Note: the PDK is modified. The flow below ran on ASAP7 with modified .lib files, in which the cells' delays, pin capacitances and power were randomly rescaled. The results are therefore not those of the original ASAP7. The other PDK files (.lef, .gds, wire RC) are unchanged.

`config.mk`:
```
export PLATFORM = asap7
export DESIGN_NAME = sseg_scan_ctrl
export DESIGN_NICKNAME = d
export VERILOG_FILES = /design/src/rtl/sseg_scan_ctrl.sv
export SDC_FILE = /design/constraint.sdc
export NUM_CORES = 1
export LEC_CHECK = 0
export ABC_AREA = 1
export BUFFER_PORTS_ARGS = -buffer_cell BUFx2_ASAP7_75t_R
export CAP_MARGIN = 10
export CORE_MARGIN = 1
export CORE_UTILIZATION = 50
export CORNER = WC
export DETAILED_ROUTE_END_ITERATION = 8
export PLACE_DENSITY = 0.78
export REMOVE_ABC_BUFFERS = 1
export SLEW_MARGIN = 20
export SYNTH_ARGS = -nofsm -noshare
export SYNTH_HDL_FRONTEND = slang
export SYNTH_SLANG_ARGS = --single-unit
export WC_NLDM_LIB_FILES = /design/modified/asap7sc7p5t_AO_RVT_SS_nldm_211120.lib /design/modified/asap7sc7p5t_INVBUF_RVT_SS_nldm_220122.lib /design/modified/asap7sc7p5t_OA_RVT_SS_nldm_211120.lib /design/modified/asap7sc7p5t_SIMPLE_RVT_SS_nldm_211120.lib /design/modified/asap7sc7p5t_SEQ_RVT_SS_nldm_220123.lib
```
`constraint.sdc`:
```
# times in ps, capacitances in fF
create_clock -name clk -period 410 [get_ports clk]
set_clock_uncertainty 20 [all_clocks]
set_input_delay 0 -clock clk [delete_from_list [all_inputs] [get_ports clk]]
set_output_delay 0 -clock clk [all_outputs]
set_load 5 [all_outputs]
```
`src/rtl/sseg_scan_ctrl.sv`:
```
// sseg_scan_ctrl: time-multiplexed scan controller for a bank of
// common-segment seven-segment digits. One shared hex decoder, one
// active-low enable per digit, frame-aligned word commits, leading-zero
// blanking and frame-based blink.

// Hex nibble to active-low segment pattern, bit order {g,f,e,d,c,b,a}.
module sseg (
  input  logic [3:0] i_nibble,
  output logic [6:0] o_segs
);

  // Pure lookup; the caller registers the result.
  always_comb begin
    o_segs = 7'h7F;
    case (i_nibble)
      4'h0: o_segs = 7'b1000000;
      4'h1: o_segs = 7'b1111001;
      4'h2: o_segs = 7'b0100100;
      4'h3: o_segs = 7'b0110000;
      4'h4: o_segs = 7'b0011001;
      4'h5: o_segs = 7'b0010010;
      4'h6: o_segs = 7'b0000010;
      4'h7: o_segs = 7'b1111000;
      4'h8: o_segs = 7'b0000000;
      4'h9: o_segs = 7'b0010000;
      4'hA: o_segs = 7'b0001000;
      4'hB: o_segs = 7'b0000011;
      4'hC: o_segs = 7'b1000110;
      4'hD: o_segs = 7'b0100001;
      4'hE: o_segs = 7'b0000110;
      4'hF: o_segs = 7'b0001110;
      default: o_segs = 7'h7F;
    endcase
  end

endmodule

module sseg_scan_ctrl #(
  parameter int NUM_DIGITS   = 4,
  parameter int SCAN_DIV     = 50000,
  parameter int BLINK_FRAMES = 64
) (
  input  logic                    clk,
  input  logic                    resetn,
  input  logic                    wr_valid,
  output logic                    wr_ready,
  input  logic [4*NUM_DIGITS-1:0] wr_data,
  input  logic                    wr_blank_lz,
  input  logic                    blink_en,
  output logic [NUM_DIGITS-1:0]   digit_en_n,
  output logic [6:0]              segs,
  output logic                    frame_done
);

  localparam int DW = 4 * NUM_DIGITS;
  localparam int IW = (NUM_DIGITS > 1) ? $clog2(NUM_DIGITS) : 1;
  localparam int CW = (SCAN_DIV > 1) ? $clog2(SCAN_DIV) : 1;
  localparam int BW = (BLINK_FRAMES > 1) ? $clog2(BLINK_FRAMES) : 1;

  localparam logic [IW-1:0] LAST_IDX = IW'(NUM_DIGITS - 1);
  localparam logic [CW-1:0] CNT_MAX  = CW'(SCAN_DIV - 1);
  localparam logic [BW-1:0] BCNT_MAX = BW'(BLINK_FRAMES - 1);

  typedef enum logic [1:0] {
    IDLE = 2'd0,
    SCAN = 2'd1,
    GAP  = 2'd2
  } state_t;

  // State and datapath registers
  state_t          r_state;
  logic [DW-1:0]   r_disp;
  logic            r_disp_lz;
  logic [DW-1:0]   r_shadow;
  logic            r_shadow_lz;
  logic            r_pend;
  logic [IW-1:0]   r_idx;
  logic [CW-1:0]   r_cnt;
  logic [BW-1:0]   r_bcnt;
  logic            r_phase;
  logic [NUM_DIGITS-1:0] r_digit_en_n;
  logic [6:0]      r_segs;
  logic            r_frame_done;

  // Next-state values
  state_t          w_state_next;
  logic [DW-1:0]   w_disp_next;
  logic            w_disp_lz_next;
  logic [DW-1:0]   w_shadow_next;
  logic            w_shadow_lz_next;
  logic            w_pend_next;
  logic [IW-1:0]   w_idx_next;
  logic [CW-1:0]   w_cnt_next;
  logic [BW-1:0]   w_bcnt_next;
  logic            w_phase_next;

  // Output pipeline: decoded from next-state so enable and pattern share an edge
  logic [3:0]            w_nibs [NUM_DIGITS];
  logic [NUM_DIGITS-1:0] w_upper_zero;
  logic [3:0]            w_nib;
  logic [6:0]            w_dec;
  logic                  w_lz_blank;
  logic                  w_blank;
  logic                  w_lit;
  logic [NUM_DIGITS-1:0] w_en_n_next;
  logic [6:0]            w_segs_next;
  logic                  w_frame_done_next;
  logic                  w_accept;

  assign wr_ready   = ~r_pend;
  assign w_accept   = wr_valid & ~r_pend;
  assign digit_en_n = r_digit_en_n;
  assign segs       = r_segs;
  assign frame_done = r_frame_done;

  // Per-digit nibble slices and "this digit and everything above is zero" flags
  generate
    for (genvar gi = 0; gi < NUM_DIGITS; gi++) begin : g_digit
      assign w_nibs[gi]       = w_disp_next[4*gi +: 4];
      assign w_upper_zero[gi] = ~|w_disp_next[DW-1:4*gi];
      assign w_en_n_next[gi]  = ~(w_lit && (w_idx_next == IW'(gi)));
    end
  endgenerate

  assign w_nib = w_nibs[w_idx_next];

  sseg u_sseg (
    .i_nibble (w_nib),
    .o_segs   (w_dec)
  );

  // Next-state logic: scan sequencing, handshake, frame-end commit and blink
  always_comb begin
    w_state_next     = r_state;
    w_disp_next      = r_disp;
    w_disp_lz_next   = r_disp_lz;
    w_shadow_next    = r_shadow;
    w_shadow_lz_next = r_shadow_lz;
    w_pend_next      = r_pend;
    w_idx_next       = r_idx;
    w_cnt_next       = r_cnt;
    w_bcnt_next      = r_bcnt;
    w_phase_next     = r_phase;

    case (r_state)
      IDLE: begin
        // Nothing is on screen yet, so the word goes straight to disp
        if (w_accept) begin
          w_disp_next    = wr_data;
          w_disp_lz_next = wr_blank_lz;
          w_idx_next     = '0;
          w_cnt_next     = '0;
          w_state_next   = SCAN;
        end
      end

      SCAN: begin
        if (w_accept) begin
          w_shadow_next    = wr_data;
          w_shadow_lz_next = wr_blank_lz;
          w_pend_next      = 1'b1;
        end
        if (r_cnt == CNT_MAX) begin
          w_cnt_next   = '0;
          w_state_next = GAP;
        end else begin
          w_cnt_next = r_cnt + 1'b1;
        end
      end

      GAP: begin
        if (w_accept) begin
          w_shadow_next    = wr_data;
          w_shadow_lz_next = wr_blank_lz;
          w_pend_next      = 1'b1;
        end
        w_cnt_next   = '0;
        w_state_next = SCAN;
        if (r_idx == LAST_IDX) begin
          // Frame end: commit pending word (accept is impossible while pending)
          w_idx_next = '0;
          if (r_pend) begin
            w_disp_next    = r_shadow;
            w_disp_lz_next = r_shadow_lz;
            w_pend_next    = 1'b0;
          end
          if (r_bcnt == BCNT_MAX) begin
            w_bcnt_next  = '0;
            w_phase_next = ~r_phase;
          end else begin
            w_bcnt_next = r_bcnt + 1'b1;
          end
          if (!blink_en) begin
            w_phase_next = 1'b0;
          end
        end else begin
          w_idx_next = r_idx + 1'b1;
        end
      end

      default: begin
        w_state_next = IDLE;
      end
    endcase
  end

  // Output decode for the cycle about to start
  always_comb begin
    w_lz_blank        = w_disp_lz_next && (w_idx_next != '0) && w_upper_zero[w_idx_next];
    w_blank           = w_lz_blank || (blink_en && w_phase_next);
    w_lit             = (w_state_next == SCAN) && !w_blank;
    w_segs_next       = w_lit ? w_dec : 7'h7F;
    w_frame_done_next = (w_state_next == GAP) && (w_idx_next == LAST_IDX);
  end

  // State, datapath and registered outputs; reset blanks the display at once
  always_ff @(posedge clk or negedge resetn) begin
    if (!resetn) begin
      r_state      <= IDLE;
      r_disp       <= '0;
      r_disp_lz    <= 1'b0;
      r_shadow     <= '0;
      r_shadow_lz  <= 1'b0;
      r_pend       <= 1'b0;
      r_idx        <= '0;
      r_cnt        <= '0;
      r_bcnt       <= '0;
      r_phase      <= 1'b0;
      r_digit_en_n <= '1;
      r_segs       <= 7'h7F;
      r_frame_done <= 1'b0;
    end else begin
      r_state      <= w_state_next;
      r_disp       <= w_disp_next;
      r_disp_lz    <= w_disp_lz_next;
      r_shadow     <= w_shadow_next;
      r_shadow_lz  <= w_shadow_lz_next;
      r_pend       <= w_pend_next;
      r_idx        <= w_idx_next;
      r_cnt        <= w_cnt_next;
      r_bcnt       <= w_bcnt_next;
      r_phase      <= w_phase_next;
      r_digit_en_n <= w_en_n_next;
      r_segs       <= w_segs_next;
      r_frame_done <= w_frame_done_next;
    end
  end

endmodule

```
`asap7_excerpts/config.mk`:
```
# From asap7/config.mk (excerpt)
# A value set with ?= is a default, which the design's own settings replace.
export DONT_USE_CELLS          = *x1p*_ASAP7* *xp*_ASAP7*
export DONT_USE_CELLS          += SDF* ICG*
export MIN_ROUTING_LAYER       ?= M2
export MIN_CLK_ROUTING_LAYER   ?= M4
export MAX_ROUTING_LAYER       ?= M7
```
`asap7_excerpts/tech.lef`:
```
# From asap7/lef/asap7_tech_1x_201209.lef (excerpt)
LAYER M2
  TYPE ROUTING ;
  DIRECTION HORIZONTAL ;
  WIDTH 0.018 ;
  PITCH 0.045 0.036 ;
END M2
LAYER M3
  TYPE ROUTING ;
  DIRECTION VERTICAL ;
  PITCH 0.036 ;
  WIDTH 0.018 ;
END M3
LAYER M4
  TYPE ROUTING ;
  DIRECTION HORIZONTAL ;
  PITCH 0.048 ;
  WIDTH 0.024 ;
END M4
LAYER M5
  TYPE ROUTING ;
  DIRECTION VERTICAL ;
  PITCH 0.048 ;
  WIDTH 0.024 ;
END M5
LAYER M6
  TYPE ROUTING ;
  DIRECTION HORIZONTAL ;
  PITCH 0.064 ;
  WIDTH 0.032 ;
END M6
LAYER M7
  TYPE ROUTING ;
  DIRECTION VERTICAL ;
  PITCH 0.064 ;
  WIDTH 0.032 ;
  TYPE ROUTING ;
  DIRECTION VERTICAL ;
END M7
# From asap7/lef/asap7sc7p5t_28_R_1x_220121a.lef (excerpt)
SITE asap7sc7p5t
  CLASS CORE ;
  SIZE 0.054 BY 0.270 ;
END asap7sc7p5t
```
`asap7_excerpts/setRC.tcl`:
```
# From asap7/setRC.tcl (excerpt)
# kohm/um and fF/um, for estimates until the routed wires are extracted.
set_layer_rc -layer M2 -resistance 4.62311E-02 -capacitance 1.84542E-01
set_layer_rc -layer M3 -resistance 3.63251E-02 -capacitance 1.53955E-01
set_layer_rc -layer M4 -resistance 2.03083E-02 -capacitance 1.89434E-01
set_layer_rc -layer M5 -resistance 1.93005E-02 -capacitance 1.71593E-01
set_layer_rc -layer M6 -resistance 1.18619E-02 -capacitance 1.76146E-01
set_layer_rc -layer M7 -resistance 1.25311E-02 -capacitance 1.47030E-01
set_wire_rc -signal -resistance 3.23151E-02 -capacitance 1.73323E-01
set_wire_rc -clock -resistance 5.13971E-02 -capacitance 1.44549E-01
```
`asap7_excerpts/modified/cells.lib`:
```
/* modified .lib (not the original values) */
/* An excerpt, not the whole library; the values are the modified ones that the flow read. It holds,
   for a selection of cell families, the type with the most instances after synthesis of run 1. It
   also covers part of the worst setup path after layout of run 1. Some of that path's arcs have
   their delay table, with only the index points near the path's slews and loads. Of an arc's
   conditions, only those that set its delay on the path are kept. Further tables are examples, with
   their first few index points only. Units and nominal conditions, the same in each file, are given
   once. Everything else is left out. */
/* /design/modified/asap7sc7p5t_AO_RVT_SS_nldm_211120.lib (modified) */
library (asap7sc7p5t_AO_RVT_SS_nldm_211120) {
  delay_model : table_lookup;
  capacitive_load_unit (1,ff);
  leakage_power_unit : "1pW";
  time_unit : "1ps";
  voltage_unit : "1V";
  nom_voltage : 0.63;
  lu_table_template (delay_template_7x7_x1) {
    variable_1 : input_net_transition;
    variable_2 : total_output_net_capacitance;
  }
  cell (AO21x1_ASAP7_75t_R) {
    area : 0.08748;
    leakage_power () {
      value : 1244.54;
    }
    pin (Y) {
      direction : output;
      function : "(A1 * A2) + (B)";
      max_capacitance : 46.08;
      timing () {
        related_pin : "A1";
        timing_sense : positive_unate;
        timing_type : combinational;
        cell_rise (delay_template_7x7_x1) {
          index_1 ("5, 10, 20");
          index_2 ("0.72, 1.44");
          values ( \
            "27.9647, 33.9153", \
            "29.3957, 35.3499", \
            "32.1635, 38.0789" \
          );
        }
      }
    }
    pin (A1) {
      direction : input;
      capacitance : 0.607117;
    }
    pin (A2) {
      direction : input;
      capacitance : 0.623337;
    }
    pin (B) {
      direction : input;
      capacitance : 0.624386;
    }
  }
}
/* /design/modified/asap7sc7p5t_INVBUF_RVT_SS_nldm_220122.lib (modified) */
library (asap7sc7p5t_INVBUF_RVT_SS_nldm_211120) {
  lu_table_template (delay_template_7x7_x1) {
    variable_1 : input_net_transition;
    variable_2 : total_output_net_capacitance;
  }
  cell (BUFx2_ASAP7_75t_R) {
    area : 0.0729;
    leakage_power () {
      value : 1697.31;
    }
    pin (Y) {
      direction : output;
      function : "A";
      max_capacitance : 92.16;
    }
    pin (A) {
      direction : input;
      capacitance : 0.430525;
    }
  }
  cell (BUFx6f_ASAP7_75t_R) {
    area : 0.1458;
    pin (Y) {
      direction : output;
      function : "A";
      max_capacitance : 184.32;
      timing () {
        related_pin : "A";
        timing_sense : positive_unate;
        timing_type : combinational;
        cell_fall (delay_template_7x7_x1) {
          index_1 ("40, 80");
          index_2 ("2.88, 5.76");
          values ( \
            "27.1235, 29.7131", \
            "34.8237, 37.6081" \
          );
        }
      }
    }
    pin (A) {
      direction : input;
      capacitance : 0.951354;
    }
  }
  cell (INVx1_ASAP7_75t_R) {
    area : 0.04374;
    leakage_power () {
      value : 558.655;
    }
    pin (Y) {
      direction : output;
      function : "!A";
      max_capacitance : 46.08;
      timing () {
        related_pin : "A";
        timing_sense : negative_unate;
        timing_type : combinational;
        cell_rise (delay_template_7x7_x1) {
          index_1 ("10, 20");
          index_2 ("1.44, 2.88");
          values ( \
            "16.4251, 25.6911", \
            "20.0288, 29.3156" \
          );
        }
      }
    }
    pin (A) {
      direction : input;
      capacitance : 0.486163;
    }
  }
}
/* /design/modified/asap7sc7p5t_OA_RVT_SS_nldm_211120.lib (modified) */
library (asap7sc7p5t_OA_RVT_SS_nldm_211120) {
  lu_table_template (delay_template_7x7_x1) {
    variable_1 : input_net_transition;
    variable_2 : total_output_net_capacitance;
  }
  power_lut_template (power_template_7x7_x1) {
    variable_1 : input_transition_time;
    variable_2 : total_output_net_capacitance;
  }
  cell (OAI21x1_ASAP7_75t_R) {
    area : 0.11664;
    leakage_power () {
      value : 1489.18;
    }
    pin (Y) {
      direction : output;
      function : "(!A1 * !A2) + (!B)";
      max_capacitance : 46.08;
      timing () {
        related_pin : "A2";
        timing_sense : negative_unate;
        timing_type : combinational;
        cell_rise (delay_template_7x7_x1) {
          index_1 ("5, 10");
          index_2 ("0.72, 1.44");
          values ( \
            "11.7137, 15.3172", \
            "12.7712, 16.3766" \
          );
        }
      }
      internal_power () {
        related_pin : "B";
        when : "(!A1 * A2)";
        rise_power (power_template_7x7_x1) {
          index_1 ("5, 10, 20");
          index_2 ("0.72, 1.44");
          values ( \
            "0.359232, 0.363727", \
            "0.352847, 0.357332", \
            "0.344235, 0.350277" \
          );
        }
      }
    }
    pin (A1) {
      direction : input;
      capacitance : 1.1105;
    }
    pin (A2) {
      direction : input;
      capacitance : 0.944316;
    }
    pin (B) {
      direction : input;
      capacitance : 1.26096;
    }
  }
}
/* /design/modified/asap7sc7p5t_SIMPLE_RVT_SS_nldm_211120.lib (modified) */
library (asap7sc7p5t_SIMPLE_RVT_SS_nldm_211120) {
  lu_table_template (delay_template_7x7_x1) {
    variable_1 : input_net_transition;
    variable_2 : total_output_net_capacitance;
  }
  power_lut_template (power_template_7x7_x1) {
    variable_1 : input_transition_time;
    variable_2 : total_output_net_capacitance;
  }
  cell (AND2x4_ASAP7_75t_R) {
    area : 0.1458;
    pin (Y) {
      direction : output;
      function : "(A * B)";
      max_capacitance : 184.32;
      timing () {
        related_pin : "B";
        timing_sense : positive_unate;
        timing_type : combinational;
        cell_rise (delay_template_7x7_x1) {
          index_1 ("20, 40, 80");
          index_2 ("2.88, 5.76, 11.52");
          values ( \
            "19.6588, 23.1331, 29.3143", \
            "23.4785, 26.946, 33.121", \
            "28.9341, 32.5035, 38.7886" \
          );
        }
      }
    }
    pin (A) {
      direction : input;
      capacitance : 0.790835;
    }
    pin (B) {
      direction : input;
      capacitance : 0.759345;
    }
  }
  cell (AND3x1_ASAP7_75t_R) {
    area : 0.08748;
    leakage_power () {
      value : 1749.05;
    }
    pin (Y) {
      direction : output;
      function : "(A * B * C)";
      max_capacitance : 46.08;
    }
    pin (A) {
      direction : input;
      capacitance : 0.455394;
    }
    pin (B) {
      direction : input;
      capacitance : 0.42424;
    }
    pin (C) {
      direction : input;
      capacitance : 0.423585;
    }
  }
  cell (NAND2x1_ASAP7_75t_R) {
    area : 0.08748;
    leakage_power () {
      value : 1060.7;
    }
    pin (Y) {
      direction : output;
      function : "(!A) + (!B)";
      max_capacitance : 46.08;
    }
    pin (A) {
      direction : input;
      capacitance : 0.897152;
    }
    pin (B) {
      direction : input;
      capacitance : 0.896711;
    }
  }
  cell (NAND2x2_ASAP7_75t_R) {
    area : 0.1458;
    pin (Y) {
      direction : output;
      function : "(!A) + (!B)";
      max_capacitance : 92.16;
      timing () {
        related_pin : "A";
        timing_sense : negative_unate;
        timing_type : combinational;
        cell_rise (delay_template_7x7_x1) {
          index_1 ("10, 20, 40");
          index_2 ("2.88, 5.76");
          values ( \
            "20.3402, 29.2922", \
            "23.6962, 32.6203", \
            "30.8079, 39.9345" \
          );
        }
      }
    }
    pin (A) {
      direction : input;
      capacitance : 1.73748;
    }
    pin (B) {
      direction : input;
      capacitance : 1.85362;
    }
  }
  cell (NOR2x1_ASAP7_75t_R) {
    area : 0.08748;
    leakage_power () {
      value : 892.67;
    }
    pin (Y) {
      direction : output;
      function : "(!A * !B)";
      max_capacitance : 46.08;
      internal_power () {
        related_pin : "B";
        rise_power (power_template_7x7_x1) {
          index_1 ("5, 10, 20");
          index_2 ("0.72, 1.44");
          values ( \
            "0.180854, 0.183486", \
            "0.176005, 0.179162", \
            "0.172093, 0.174661" \
          );
        }
      }
    }
    pin (A) {
      direction : input;
      capacitance : 0.902597;
    }
    pin (B) {
      direction : input;
      capacitance : 0.917428;
    }
  }
  cell (NOR2x2_ASAP7_75t_R) {
    area : 0.1458;
    pin (Y) {
      direction : output;
      function : "(!A * !B)";
      max_capacitance : 92.16;
      timing () {
        related_pin : "B";
        timing_sense : negative_unate;
        timing_type : combinational;
        cell_rise (delay_template_7x7_x1) {
          index_1 ("10, 20, 40");
          index_2 ("1.44, 2.88");
          values ( \
            "8.67737, 11.7084", \
            "10.5072, 13.5326", \
            "13.0679, 17.0584" \
          );
        }
      }
    }
    pin (A) {
      direction : input;
      capacitance : 1.73772;
    }
    pin (B) {
      direction : input;
      capacitance : 1.85013;
    }
  }
  cell (TIEHIx1_ASAP7_75t_R) {
    area : 0.04374;
    leakage_power () {
      value : 0.812534;
    }
    pin (H) {
      direction : output;
      function : "1";
    }
  }
  cell (XOR2x2_ASAP7_75t_R) {
    area : 0.16038;
    leakage_power () {
      value : 3357.36;
    }
    pin (Y) {
      direction : output;
      function : "(A * !B) + (!A * B)";
      max_capacitance : 92.16;
      timing () {
        related_pin : "A";
        timing_sense : negative_unate;
        timing_type : combinational;
        when : "B";
        cell_rise (delay_template_7x7_x1) {
          index_1 ("10, 20");
          index_2 ("1.44, 2.88");
          values ( \
            "30.9881, 34.7303", \
            "33.0827, 36.859" \
          );
        }
      }
    }
    pin (A) {
      direction : input;
      capacitance : 0.771002;
    }
    pin (B) {
      direction : input;
      capacitance : 0.820052;
    }
  }
}
/* /design/modified/asap7sc7p5t_SEQ_RVT_SS_nldm_220123.lib (modified) */
library (asap7sc7p5t_SEQ_RVT_SS_nldm_220123) {
  lu_table_template (delay_template_7x7) {
    variable_1 : input_net_transition;
    variable_2 : total_output_net_capacitance;
  }
  power_lut_template (passive_power_template_7x1) {
    variable_1 : input_transition_time;
  }
  cell (DFFASRHQNx1_ASAP7_75t_R) {
    area : 0.37908;
    leakage_power () {
      value : 2602.85;
    }
    pin (QN) {
      direction : output;
      function : "IQN";
      max_capacitance : 46.08;
      timing () {
        related_pin : "CLK";
        timing_sense : non_unate;
        timing_type : rising_edge;
        cell_fall (delay_template_7x7) {
          index_1 ("10, 20, 40");
          index_2 ("0.72, 1.44");
          values ( \
            "86.2863, 96.1292", \
            "90.173, 99.9912", \
            "97.4235, 107.241" \
          );
        }
      }
    }
    pin (CLK) {
      direction : input;
      capacitance : 0.351525;
      internal_power () {
        when : "(!D * !RESETN * !SETN * !QN)";
        rise_power (passive_power_template_7x1) {
          index_1 ("5, 10");
          values ( \
            "0.235617, 0.233873" \
          );
        }
      }
    }
    pin (D) {
      direction : input;
      capacitance : 0.427527;
    }
    pin (RESETN) {
      direction : input;
      capacitance : 0.57026;
    }
    pin (SETN) {
      direction : input;
      capacitance : 0.831392;
    }
    ff (IQN,IQNN) {
      clear : "!SETN";
      clocked_on : "CLK";
      next_state : "!D";
      preset : "!RESETN";
    }
  }
}
```
The following results are with the modified .lib, not the original.
## Word-level counts from Yosys, hierarchy flattened

Memories as Yosys holds them, arrays and structs flattened.
Cells that the tools add are included.

- Equality and inequality tests: 11
- Add/sub/neg operators: 3
- Reductions and logical operators: 28
- Mux-type cells: 32
- Magnitude comparators: 2
- Bitwise operators: 8

Operators with widths:

| operator | number |
|---|---|
| 2-to-1 mux 16 bit | 5 |
| one-hot mux 16 bit (3 select lines) | 1 |
| one-hot mux 16 bit (2 select lines) | 1 |
| adder 16 x 1 -> 16 bit (second input constant) | 1 |
| == test 16 bit (second input constant) | 1 |
| OR reduction 16 bit | 1 |
| OR reduction 12 bit | 1 |
| 2-to-1 mux 1 bit | 11 |
| == test 2 bit (second input constant) | 5 |
| logical AND 1 bit | 9 |
| binary-select mux 4 bit (select 2 bit) | 1 |
| 2-to-1 mux 2 bit | 4 |
| 2-to-1 mux 4 bit | 2 |
| OR reduction 8 bit | 1 |
| 2-to-1 mux 7 bit | 1 |
| adder 6 x 1 -> 6 bit (second input constant) | 1 |
| == test 2 x 1 -> 1 bit (second input constant) | 3 |
| == test 6 bit (second input constant) | 1 |
| 2-to-1 mux 6 bit | 1 |
| NOT 1 bit | 6 |
| one-hot mux 2 bit (3 select lines) | 1 |
| AND reduction 2 bit | 3 |
| logical NOT 1 bit | 5 |
| logical NOT 2 bit | 2 |
| 14 further kinds | 16 |

- Memories kept: 1
- Bits of input ports: 21
- Output and inout bits: 13
- Flip-flop bits (word level): 74
- Word-level logic and storage cells: 98
- Bits in read-only memories: 112

Memory list:

| memory | depth | width | rd ports | clocked after Yosys merged registers in | write ports | RTL line | text |
|---|---|---|---|---|---|---|---|
| (no name shown) | 16 | 7 | 1 | 0 | 0 | 15 | `case (i_nibble)` |

## Depth between registers and ports, before layout

Gate-level depths: netlist of run 1.

- Depth after elaboration: 14
- Mapped depth: 16
- Mapped depth without buffers: 14

## By module

From an unflattened synthesis of run 1, not the netlist that was laid out.

- Cells, all modules: 458
- Area, all modules: 66.149 um^2

By module, submodules not included:

| module | instances | cells each | area each (um^2) | sequential area each (um^2) |
|---|---|---|---|---|
| sseg_scan_ctrl | 1 | 417 | 61.528 | 28.052 |
| sseg | 1 | 41 | 4.622 | 0.000 |

## Worst setup path after synthesis of run 1

Ideal clock, no wire load.

- Path type: reg2reg
- From: register r_pend
- To: register r_segs[1] (netlist: segs[1])
- Period minus slack after synthesis: 466.5 ps
- Cell stages (with the launch flop): 15
- Required time: 353.5 ps
- Path buffers: 2
- Library setup time: 36.5 ps
- Arrival: 410.0 ps
- Slack: -56.5 ps
- Cell sequence: DFFASRHQNx1 -> INVx2 -> AND2x4 -> BUFx12f -> BUFx12f -> OA21x2 -> AND2x2 -> NOR2x1 -> NOR2x1 -> NOR2x1 -> AND2x4 -> AND3x1 -> INVx1 -> AND2x2 -> OAI21x1

- Longest elaborated chain between the ends: 13
- Elaborated cells on any way between the ends: 37
- Classes of those cells: eq/ne: 1; mux: 18; bitwise: 3; reduce/logical: 14; memory: 1

Ends and longest elaborated chain:

| what | RTL line | text |
|---|---|---|
| start: declaration | 76 | `logic r_pend;` |
| start signal: assignment | 238 | `r_pend <= w_pend_next;` |
| branches (longest 12 deep; another with memory read (16 x 7 bit)) | - |  |
| 2-to-1 mux 7 bit (*) | 212 | `w_segs_next = w_lit ? w_dec : 7'h7F;` |
| named net w_segs_next[1] | 106 | `logic [6:0] w_segs_next;` |
| end signal: assignment | 244 | `r_segs <= w_segs_next;` |
| end: declaration | 82 | `logic [6:0] r_segs;` |

Mark *: on every way through the listed nets, which the timed path passes. The select of a mux whose other input is x is not followed.
A chain may end at the register's enable or synchronous reset.

## Final worst setup path of run 1

- From: register r_idx[0]
- To: register r_segs[1] (netlist: segs[1])

- Longest elaborated chain between the ends: 12
- Elaborated cells on any way between the ends: 34
- Classes of those cells: add/sub: 1; eq/ne: 1; mux: 15; bitwise: 1; reduce/logical: 15; memory: 1

Ends and longest elaborated chain:

| what | RTL line | text |
|---|---|---|
| start: declaration | 77 | `logic [IW-1:0] r_idx;` |
| start signal: assignment | 239 | `r_idx <= w_idx_next;` |
| branches (longest 11 deep; another with memory read (16 x 7 bit)) | - |  |
| 2-to-1 mux 7 bit (*) | 212 |  |
| named net w_segs_next[1] | 106 |  |

Marks and branches as above.

## Cells and area after synthesis of run 1, for the excerpt's cell types

Instances and area:

| library cell | number | area (um^2) |
|---|---|---|
| NOR2x1 | 106 | 9.273 |
| INVx1 | 81 | 3.543 |
| DFFASRHQNx1 | 74 | 28.052 |
| AND3x1 | 53 | 4.636 |
| OAI21x1 | 45 | 5.249 |
| AO21x1 | 23 | 2.012 |
| XOR2x2 | 10 | 1.604 |
| BUFx2 | 9 | 0.656 |
| NAND2x1 | 6 | 0.525 |
| NAND2x2 | 5 | 0.729 |
| AND2x4 | 4 | 0.583 |
| NOR2x2 | 3 | 0.437 |
| BUFx6f | 1 | 0.146 |
| TIEHIx1 | 1 | 0.044 |
| other types (16) | 98 | 11.839 |
| total | 519 | 69.328 |

## Worst setup path after layout of run 1, arc by arc

With extracted wires. A load is pins plus wire; the timer also models wire resistance, so a delay can differ from the table's value at that load.

- Path type: reg2reg
- Clock arrival at the launching flip-flop: 66.9 ps

Arcs:

| library cell | arc | transitions | wire delay to the input (ps) | slew at the input (ps) | load capacitance (fF) | arc delay (ps) | output arrival (ps) |
|---|---|---|---|---|---|---|---|
| DFFASRHQNx1 | CLK->QN | rise->fall | 0.0 | 26.0 | 1.23 | 99.3 | 166.2 |
| BUFx6f | A->Y | fall->fall | 0.1 | 43.6 | 5.03 | 29.5 | 195.8 |
| XOR2x2 | A->Y | fall->rise | 0.6 | 13.2 | 2.08 | 33.2 | 229.7 |
| NAND2x2 | A->Y | rise->fall | 0.2 | 15.4 | 1.19 | 12.1 | 242.0 |
| INVx1 | A->Y | fall->rise | 0.1 | 18.1 | 2.58 | 26.5 | 268.5 |
| NOR2x2 | B->Y | rise->fall | 0.5 | 42.5 | 3.30 | 17.2 | 286.2 |
| NAND2x2 | A->Y | fall->rise | 0.8 | 18.0 | 4.53 | 27.9 | 314.9 |
| NOR2x1 | A->Y | rise->fall | 0.8 | 41.3 | 1.09 | 16.6 | 332.3 |
| NOR2x1 | B->Y | fall->rise | 0.1 | 15.6 | 3.02 | 18.9 | 351.3 |
| AND2x4 | B->Y | rise->rise | 0.2 | 31.9 | 4.40 | 23.6 | 375.1 |
| NOR2x2 | B->Y | rise->fall | 0.3 | 14.9 | 4.04 | 12.7 | 388.1 |
| NOR2x2 | B->Y | fall->rise | 0.4 | 18.3 | 1.97 | 11.3 | 399.8 |
| NOR2x1 | B->Y | rise->fall | 0.1 | 14.2 | 1.65 | 11.4 | 411.3 |
| AND2x2 | B->Y | fall->fall | 0.1 | 16.0 | 0.99 | 19.1 | 430.5 |
| OAI21x1 | A2->Y | fall->rise | 0.1 | 8.1 | 0.51 | 11.3 | 441.9 |

- Arrival: 441.9 ps
- Required time: 426.1 ps
- Slack: -15.9 ps

The following results are with the modified .lib, not the original.
==> results_dict.tcl, run 1 <==
set metrics [dict create \
    outcome "finished, violations left" \
    failed_checks "setup timing" \
    hold-worst-slack_ps 2.285 \
    layout.cells.most_common "BUFx2" \
    final_cell_count_no_fill 879 \
    critPathRequiredTime_ps 426 \
    die_w_um 13.78 \
    nNetsFinal 809 \
    worstSetupStartpoint "r_idx[0]" \
    start_util_pct 50.96 \
    timing.final.hold_violations 0 \
    hold_path_class "input pin to flip-flop" \
    ioPinCount 34 \
    timing.critical_path.cells "BUFx6f -> XOR2x2 -> NAND2x2 -> INVx1 -> NOR2x2 -> NAND2x2 -> NOR2x1 -> NOR2x1 -> AND2x4 -> NOR2x2 -> NOR2x2 -> NOR2x1 -> AND2x2 -> OAI21x1" \
    r2r-start "r_idx[0]" \
    p_leak_nw 929.0 \
    num_rows 43 \
    crit_path_end_kind "flip-flop" \
    yosys.cell_types.count 30 \
    finalSetupViolations 7 \
    peak_per_stage_delay_on_the_critical_path_ps 99 \
    port_buffers 33 \
    period_minus_slack_ps 425.9 \
    critical_path_peak_fanout 4 \
    route.final.wire_length_um 1446 \
    place.detailed.instances 759 \
    route.detailed.vias_per_inst 6.082 \
    crit_family "simple AND/OR/NAND/NOR gates" \
    synth_flop_cell "DFFASRHQNx1" \
    fin_ws_ps -15.88 \
    synth_top_area_share_pct 40.46 \
    arrival_ps 442 \
    grt_pass1_vias 5112 \
    number_of_clock_buffers_inserted_by_tritoncts 9 \
    launching_element_type_of_the_critical_path "flip-flop" \
    tightestPinTransition_ps 139.7 \
    overflow 0 \
    route.antenna.remaining_nets 0 \
    cts_root_buf "BUFx4" \
    via_count 5346 \
    drt-pass1-iter-count 2 \
    synthTopCellsByArea "DFFASRHQNx1 (40%), NOR2x1 (13%), OAI21x1 (7.6%)" \
    detail_route.iter0.violations 124 \
    hold_path.startpoint "wr_data[5]" \
    clkSinkCount 74 \
    drc 0 \
    grt_use_total_pct 9.271 \
    maximum_number_of_pins_on_one_net_before_global_route_repair 48 \
    cts.clk_slew.worst_paths_ps 27 \
    antenna-diode-count 0 \
    drt-wirelength-per-cell_um 1.645 \
    layout.core_utilization_pct 68.32 \
    grt_first_pass_wirelength_um 2302 \
    r2r_setup_slack_ps -16 \
    final_layout_size_suffix_gt1_share_pct 38.21 \
    type_of_the_worst_setup_path "flip-flop to flip-flop" \
    slew-limit-headroom_pct 56.33 \
    slew_viol_final 0 \
    post-synth-top-area-cell "DFFASRHQNx1" \
    setup-tns-final_ps -78.52 \
    power_per_cell_area_mw_per_mm2 9815 \
    critical-path-slowest-cell "DFFASRHQNx1" \
    timing.fmax_ghz 2.348 \
    avgSynthCellArea_um2 0.1336 \
    most-common-layout-cells "BUFx2 (119), NOR2x1 (99), INVx1 (78)" \
    pre_cts_slack_ps -20.35 \
    cts.path.max_buffers 2 \
    rsz0062_at_grt "yes" \
    power.ir.vdd_worst_mv 3.860 \
    ys_async_sr_fraction_pct 100.0 \
    cts_htree_levels 3 \
    design.core.area_um2 136.0 \
    synth_sequential_area_ratio_pct 40.46 \
    syn_area_um2 69.33 \
    tritoncts "done" \
    area.growth.synth_to_final_pct 34.07 \
    final.period_utilization_pct 103.9 \
    cp_num_buf_inv 2 \
    synth_warnings 1 \
    place_hpwl_um 967 \
    synthesized_instance_count 519 \
    floorplan.die.height_um 13.78 \
    area_of_the_die_um2 189.8 \
    yosys_register_bits 74 \
    gp_congestion 0.5538 \
    insertion_delay_ps 68 \
    cap_violations 0 \
]
[kinds of logic (layout without fill, tap and decap cells)]
kind of cell	Yosys count	count (layout)	share of synthesized area (%)
AOI/OAI and AO/OA	92	92	14.53
xor gates and xnor gates	10	10	2.313
buffers and inverters	109	310	9.359
DFF	74	74	40.46
other	1	74	0.06309
and+or+nand+nor	233	233	33.27
[layer usage]
layer	track usage [%]	vias up	wire (um)
M3	20.00	292	776
M5	2.853	0	42
M1	-	2106	-
M7	0	-	0
M6	0	0	0
M2	20.30	2906	507
M4	1.843	42	120
[layout make-up]
type,instances,area [um2]
tie cells,74,3.237
repair buffers,203,17.58
inverters,91,4.257
flip-flops and latches,74,28.05
clock buffers,11,1.196
multi-input cells,335,35.66
fillers,641,43.10
well taps,86,2.508
clock inverters,5,0.4520
[power breakdown]
group	switching (mW)	internal, mW	total, mW
combinational	0.257	0.249	0.507
sequential	0.0383	0.264	0.303
clock	0.0545	0.0478	0.102
total	0.350	0.561	0.912
[per-stage QoR]
| step | area [um2] | power [mW] |
|---|---|---|
| global placement | 81.59 | 0.7300 |
| floorplan | 70.20 | 0.6452 |
| finish | 92.95 | 0.9123 |
| detailed placement | 81.59 | 0.7398 |
| global route | 92.95 | 0.9444 |
| CTS | 90.86 | 0.8895 |
[registers in the layout (all words and copies together) (netlist names)]
signal	count
r_shadow_lz	1
r_cnt	16
r_state	2
r_disp	16
frame_done	1
r_phase	1
r_bcnt	6
r_shadow	16
r_idx	2
r_pend	1
r_disp_lz	1
digit_en_n	4
segs	7
[worst reg2reg max path, delay by kind of cell (launching register included)]
family	cells	stage delay, ps
flip-flops	1	99
AO/OA/AOI/OAI	1	11
XOR/XNOR	1	34
AND/OR/NAND/NOR	10	174
buffers and inverters	2	56
[final timing paths]
path                            endpoint  depth (start not counted)
max reg2reg                      segs[1]                         14
max                              segs[1]                         14
min reg2reg                    r_cnt[14]                          1
min in group asynchronous       r_idx[1]                          7
max in group asynchronous  digit_en_n[3]                          7
min                            r_disp[5]                          7
[timing repair]
| action | CTS | global route |
|---|---|---|
| pin swaps | 10 | 15 |
| setup buffers | 5 | 12 |
| hold endpoints to repair | 113 | 1 |
| resized for setup | 23 | 13 |
| endpoints found under the setup margin | 11 | 14 |
| gates cloned | 1 | 1 |
| hold buffers | 84 | 1 |
[cells in the mapped netlist, types with 5 or more instances]
cell type    count
AND2x2          26
AND3x1          53
AO21x1          23
BUFx2            9
DFFASRHQNx1     74
INVx1           81
INVx2            7
NAND2x1          6
NAND2x2          5
NOR2x1         106
NOR3x1          26
OA21x2          10
OAI21x1         45
OAI22x1          5
XOR2x2          10
Note: power is estimated with default switching activity, not from simulation.
==> inputs of run 2 (changes only) <==
Settings changed: CELL_PAD_IN_SITES_DETAIL_PLACEMENT from default to 1, CELL_PAD_IN_SITES_GLOBAL_PLACEMENT from default to 2, CORE_UTILIZATION 50 to 37, PLACE_DENSITY 0.78 to 0.84.
The following results are with the modified .lib, not the original.
==> results_dict.tcl, run 2 (same netlist as run 1, synthesis figures left out) <==
set metrics [dict create \
    outcome "finished, violations left" \
    failed_checks "setup timing" \
    launching_element_type_of_the_critical_path "flip-flop" \
    setup-tns-final_ps -123.7 \
    antenna-diode-count 0 \
    maximum_number_of_pins_on_one_net_before_global_route_repair 38 \
    area_of_the_die_um2 246.1 \
    grt_first_pass_wirelength_um 2519 \
    overflow 0 \
    die_w_um 15.69 \
    gp_congestion 0.5584 \
    insertion_delay_ps 67 \
    clkSinkCount 74 \
    layout.cells.most_common "BUFx2" \
    power.ir.vdd_worst_mv 2.968 \
    timing.final.hold_violations 0 \
    period_minus_slack_ps 429.3 \
    tightestPinTransition_ps 178.7 \
    number_of_clock_buffers_inserted_by_tritoncts 9 \
    timing.critical_path.cells "BUFx3 -> INVx4 -> NOR2x2 -> BUFx4f -> BUFx6f -> OAI21x1 -> NOR2x1 -> NOR2x1 -> NOR2x1 -> NOR2x1 -> NAND2x2 -> NOR2x1 -> OAI21x1 -> OAI21x1 -> NOR2x1 -> INVx3" \
    fillerInstances 1323 \
    slew-limit-headroom_pct 44.17 \
    area.growth.synth_to_final_pct 35.27 \
    critical_path_peak_fanout 5 \
    crit_path_end_kind "flip-flop" \
    power_per_cell_area_mw_per_mm2 10010 \
    hold_path_class "input pin to flip-flop" \
    worst_path_most_repeated_cell "NOR2x1" \
    netSwitchingPower_uw 348.9 \
    final.period_utilization_pct 104.7 \
    arrival_ps 445 \
    cts.path.max_buffers 2 \
    internal_power_uw 588.8 \
    most-common-layout-cells "BUFx2 (128), NOR2x1 (100), INVx1 (77)" \
    final_layout_size_suffix_gt1_share_pct 38.44 \
    design_area_um2 93.78 \
    type_of_the_worst_setup_path "flip-flop to flip-flop" \
    grt_use_total_pct 7.917 \
    nNetsFinal 812 \
    floorplan.die.height_um 15.69 \
    tritoncts "done" \
    ioPinCount 34 \
    detail_route.iter0.violations 77 \
    layout_top_registers "r_cnt: 16 flops, r_disp: 16 flops, r_shadow: 16 flops" \
    cts.clk_slew.worst_paths_ps 25 \
    finalSetupViolations 11 \
    place_hpwl_um 1054 \
    clock_power_share_pct 12.6 \
    design.core.area_um2 184.4 \
    start_util_pct 37.59 \
    final-seq-area_um2 28.05 \
    critical-path-slowest-cell "DFFASRHQNx1" \
    fin_ws_ps -19.26 \
    cts_root_buf "BUFx4" \
    slew_viol_final 0 \
    dpl-instance-area_um2 81.27 \
    critPathRequiredTime_ps 426 \
    drc 0 \
    area_used_by_multi_input_combinational_logic_um2 35.75 \
    num_rows 50 \
    cap_violations 0 \
    p_leak_nw 920.7 \
    p_sw_share_pct 37.18 \
    seq_power_share_pct 32.3 \
    rsz0062_at_grt "yes" \
    port_buffers 33 \
    cts_htree_levels 3 \
    timing.fmax_ghz 2.330 \
    route.final.wire_length_um 1553 \
    grt_pass1_vias 5382 \
    route.detailed.vias_per_inst 6.026 \
    via_count 5399 \
    route.antenna.remaining_nets 0 \
    drt-pass1-iter-count 2 \
    drt-wirelength-per-cell_um 1.733 \
    share_comb_of_total_power_pct 55.1 \
    peak_per_stage_delay_on_the_critical_path_ps 98 \
]
run 2: cell count changes in the layout (fill, tap and decap cells not counted), sizes merged:
cell	before	now
INV	96	91
BUF	214	221
NOR2	109	110
run 2: power groups by stage:
stage / combinational (mW) / sequential (mW) / clock (mW)
after floorplan: 0.338 / 0.307 / 0
after global placement: 0.427 / 0.306 / 0
after detailed placement: 0.434 / 0.307 / 0
after CTS: 0.499 / 0.304 / 0.120
after global routing: 0.545 / 0.307 / 0.127
final: 0.518 / 0.303 / 0.118
run 2: worst max-delay path: cells and delay by family, from the launching register on:
family	cells	cell delay [ps]
and+or+nand+nor	8	131
buffers and inverters	5	104
DFF	1	98
AOI/OAI and AO/OA	3	42
run 2: path summary, 6_finish.rpt:
check | from | to | slack [ps] | cells past startpoint
max | r_state[0] | segs[3] | -19 | 16
min | wr_data[10] | r_disp[10] | 6 | 7
max reg2reg | r_state[0] | segs[3] | -19 | 16
min reg2reg | r_cnt[7] | r_cnt[7] | 70 | 1
max in group asynchronous | resetn | r_bcnt[2] | 279 | 7
min in group asynchronous | resetn | r_cnt[0] | 15 | 7
run 2: per-stage QoR:
stage                     cells  power [mW]  worst slack, ps  hold WS, ps  util (%)
after global routing        896      0.9789           -36.46        1.834     50.85
final                       896      0.9386           -19.26        6.122     50.85
after detailed placement    766      0.7415           -23.92        15.26     44.06
after CTS                   885      0.9231           -13.24        1.121     49.90
after global placement      766      0.7326           -13.02        14.97     44.06
after floorplan             574      0.6452           -123.8       -64.98         -
run 2: area by class of cell:
cell class                 instances  area share (%)
inverter                          91           4.586
tap                              100           3.109
tie                               74           3.451
timing repair buffer             205           18.77
multi-input combinational        336           38.12
sequential                        74           29.91
clock buffer                      16           2.052
run 2: routing by layer:
metal  global-route usage, %  share of wire [%]  wire (um)
M7                         0                  0          0
M6                         0                  0          0
M5                     2.133                1.9         29
M4                     1.539                5.1         79
M3                     17.38                 54        841
M2                     17.15                 39        603
run 2: repair_timing:
item,in CTS,in global routing
pin swaps,21,4
hold endpoints to repair,88,1
setup buffers,11,8
resized for setup,25,14
gates cloned,1,3
endpoints found under the setup margin,11,15
hold buffers,91,1
==> inputs of run 3 (changes only) <==
Settings changed: ABC_AREA 1 to default, CORE_UTILIZATION 37 to 38.
The following results are with the modified .lib, not the original.
==> results_dict.tcl, run 3 <==
set metrics [dict create \
    detail_route.iter0.violations 122 \
    p_leak_nw 931.1 \
    crit_path_end_kind "flip-flop" \
    slew_viol_final 0 \
    grt_first_pass_wirelength_um 2661 \
    cts_htree_levels 3 \
    drt-wirelength-per-cell_um 2.010 \
    synthTopCellsByArea "DFFASRHQNx1 (44%), AO21x1 (5.6%), INVx1 (3.7%)" \
    final.period_utilization_pct 133.8 \
    start_util_pct 38.81 \
    power_per_cell_area_mw_per_mm2 9731 \
    synth_warnings 1 \
    dpl-instance-area_um2 80.34 \
    power.ir.vdd_worst_mv 2.765 \
    fillerInstances 1199 \
    cap_violations 0 \
    netSwitchingPower_uw 305.1 \
    grt_pass1_vias 5390 \
    slew-limit-headroom_pct 42.52 \
    tritoncts "done" \
    place_hpwl_um 1188 \
    hold_path_class "input pin to async pin" \
    r2r_setup_slack_ps -138 \
    cp_num_buf_inv 1 \
    synth_sequential_area_ratio_pct 44.14 \
    internal_power_uw 571.7 \
    synthesized_instance_count 441 \
    grt_use_total_pct 9.286 \
    cts_root_buf "BUFx4" \
    layout.core_utilization_pct 55.08 \
    critical-path-slowest-cell "DFFASRHQNx1" \
    yosys.cell_types.count 41 \
    failed_checks "setup timing" \
    cts.clk_slew.worst_paths_ps 27 \
    antenna-diode-count 0 \
    final_layout_size_suffix_gt1_share_pct 47.73 \
    route.final.wire_length_um 1692 \
    cts.path.max_buffers 2 \
    r2r-start "r_pend" \
    timing.critical_path.to "segs[1]" \
    area.growth.synth_to_final_pct 41.94 \
    port_buffers 33 \
    peak_per_stage_delay_on_the_critical_path_ps 106 \
    drc 0 \
    fin_ws_ps -138.5 \
    pre_cts_slack_ps -141.0 \
    timing.final.hold_violations 0 \
    count_leader_synth "DFFASRHQNx1" \
    timing.critical_path.cells "OR3x1 -> OR3x1 -> BUFx6f -> AO221x1 -> AO32x1 -> OA211x2 -> AO33x2 -> AO221x1" \
    yosys_register_bits 74 \
    number_of_clock_buffers_inserted_by_tritoncts 9 \
    seq_power_share_pct 31.3 \
    ys_top_cells_by_count "DFFASRHQNx1 (74), INVx1 (54), AO21x1 (41), BUFx2 (27), AND2x2 (22)" \
    tightestPinTransition_ps 183.9 \
    reg_to_reg_critical_path_endpoint "segs[1]" \
    gp_congestion 0.5689 \
    worstSetupStartpoint "r_pend" \
    ioPinCount 34 \
    launching_element_type_of_the_critical_path "flip-flop" \
    arrival_ps 587 \
    die_w_um 14.93 \
    num_rows 47 \
    critical_path_cell_count 8 \
    nNetsFinal 764 \
    timing.fmax_ghz 1.823 \
    synth_top_area_share_pct 44.14 \
    layout.cells.most_common "BUFx3" \
    drt-pass1-iter-count 4 \
    rsz0062_at_grt "yes" \
    clkSinkCount 74 \
    ys_async_sr_fraction_pct 100.0 \
    p_sw_share_pct 34.76 \
    insertion_delay_ps 68 \
    overflow 0 \
    finalSetupViolations 20 \
    crit_family "compound AO/OA/AOI/OAI gates" \
    layout_top_registers "r_cnt: 16 flops, r_disp: 16 flops, r_shadow: 16 flops" \
    period_minus_slack_ps 548.5 \
    critical_path_peak_fanout 8 \
    clock_power_share_pct 11.5 \
    syn_area_um2 63.55 \
    route.antenna.remaining_nets 0 \
    floorplan.die.height_um 14.93 \
    maximum_number_of_pins_on_one_net_before_global_route_repair 39 \
    avgSynthCellArea_um2 0.1441 \
    critPathRequiredTime_ps 449 \
    wl_m3_um 943 \
    routed-wl-m4_um 97 \
    post-synth-top-area-cell "DFFASRHQNx1" \
    share_comb_of_total_power_pct 57.3 \
    type_of_the_worst_setup_path "flip-flop to flip-flop" \
    route.detailed.vias_per_inst 6.467 \
    rr_worst_depth 8 \
    m2_layer_wirelength_in_the_final_routing_um 608 \
    area_of_the_die_um2 223.0 \
    synth_flop_cell "DFFASRHQNx1" \
    hold-worst-slack_ps 1.153 \
    most-common-layout-cells "BUFx3 (138), BUFx2 (104), DFFASRHQNx1 (74), TIEHIx1 (74), INVx1 (53)" \
    design_area_um2 90.21 \
    outcome "finished, violations left" \
    design.core.area_um2 163.8 \
    via_count 5445 \
]
run 3: per-layer routing:
metal | vias to the layer above | track usage, % | share of wire, %
M2 | 3091 | 19.35 | 36
M4 | 41 | 1.474 | 5.7
M6 | 0 | 0 | 0
M1 | 2077 | - | -
M3 | 236 | 21.17 | 56
M7 | - | 0 | 0
M5 | 0 | 2.684 | 2.4
run 3: worst min-delay path, cell delays in order:
cell and delay, ps:
BUFx2 14, BUFx2 16, BUFx2 16, BUFx2 17
BUFx2 21, BUFx3 52
run 3: through the flow:
step / cells / power, mW / setup TNS, ps
after global routing: 842 / 0.9091 / -1829
after global placement: 730 / 0.7247 / -1631
after detailed placement: 730 / 0.7353 / -1754
after CTS: 831 / 0.8713 / -1521
after floorplan: 475 / 0.5784 / -7092
final: 842 / 0.8778 / -1620
run 3: power by group through the flow:
stage,sequential (mW),combinational [mW],clock (mW)
5_1_grt,0.278,0.523,0.108
3_3_place_gp,0.277,0.448,0
6_report,0.275,0.503,0.101
3_5_place_dp,0.278,0.458,0
4_1_cts,0.275,0.495,0.102
2_1_floorplan,0.287,0.291,0
run 3: worst min path at each step:
stage,start,endpoint,slack [ps],cells after the start
5_1_grt,wr_data[7],r_disp[7],0.6,4
2_1_floorplan,resetn,digit_en_n[0],-65,0
4_1_cts,wr_data[7],r_disp[7],0.3,4
3_3_place_gp,blink_en,r_phase,9,2
6_report,resetn,frame_done,1,6
3_5_place_dp,blink_en,r_phase,10,2
run 3: cell type report:
| class | instances | area, um2 | area share (%) |
|---|---|---|---|
| flip-flops and latches | 74 | 28.05 | 31.10 |
| inverters | 55 | 2.464 | 2.732 |
| multi-input cells | 273 | 30.22 | 33.51 |
| clock buffers | 11 | 1.166 | 1.293 |
| tie cells | 74 | 3.237 | 3.588 |
| well taps | 94 | 2.741 | 3.039 |
| repair buffers | 256 | 21.88 | 24.26 |
| clock inverters | 5 | 0.4374 | 0.4849 |
run 3: kinds of logic (layout without fill, tap and decap cells):
logic type / Yosys count / in the layout / share of synthesized area [%]
xor+xnor: 6 / 6 / 1.514
fa+ha+maj: 1 / 1 / 0.2065
simple gates: 132 / 132 / 19.45
other cells: 1 / 74 / 0.06882
buf+inv: 94 / 327 / 8.993
compound gates: 133 / 134 / 25.63
flops: 74 / 74 / 44.14
run 3: timing repair:
item	in CTS	in global routing
gates resized for setup	15	6
endpoints found under the hold margin	73	0
cloned	1	0
endpoints found under the setup margin	24	26
hold buffers	70	0
setup buffers	15	15
pin swaps	36	25
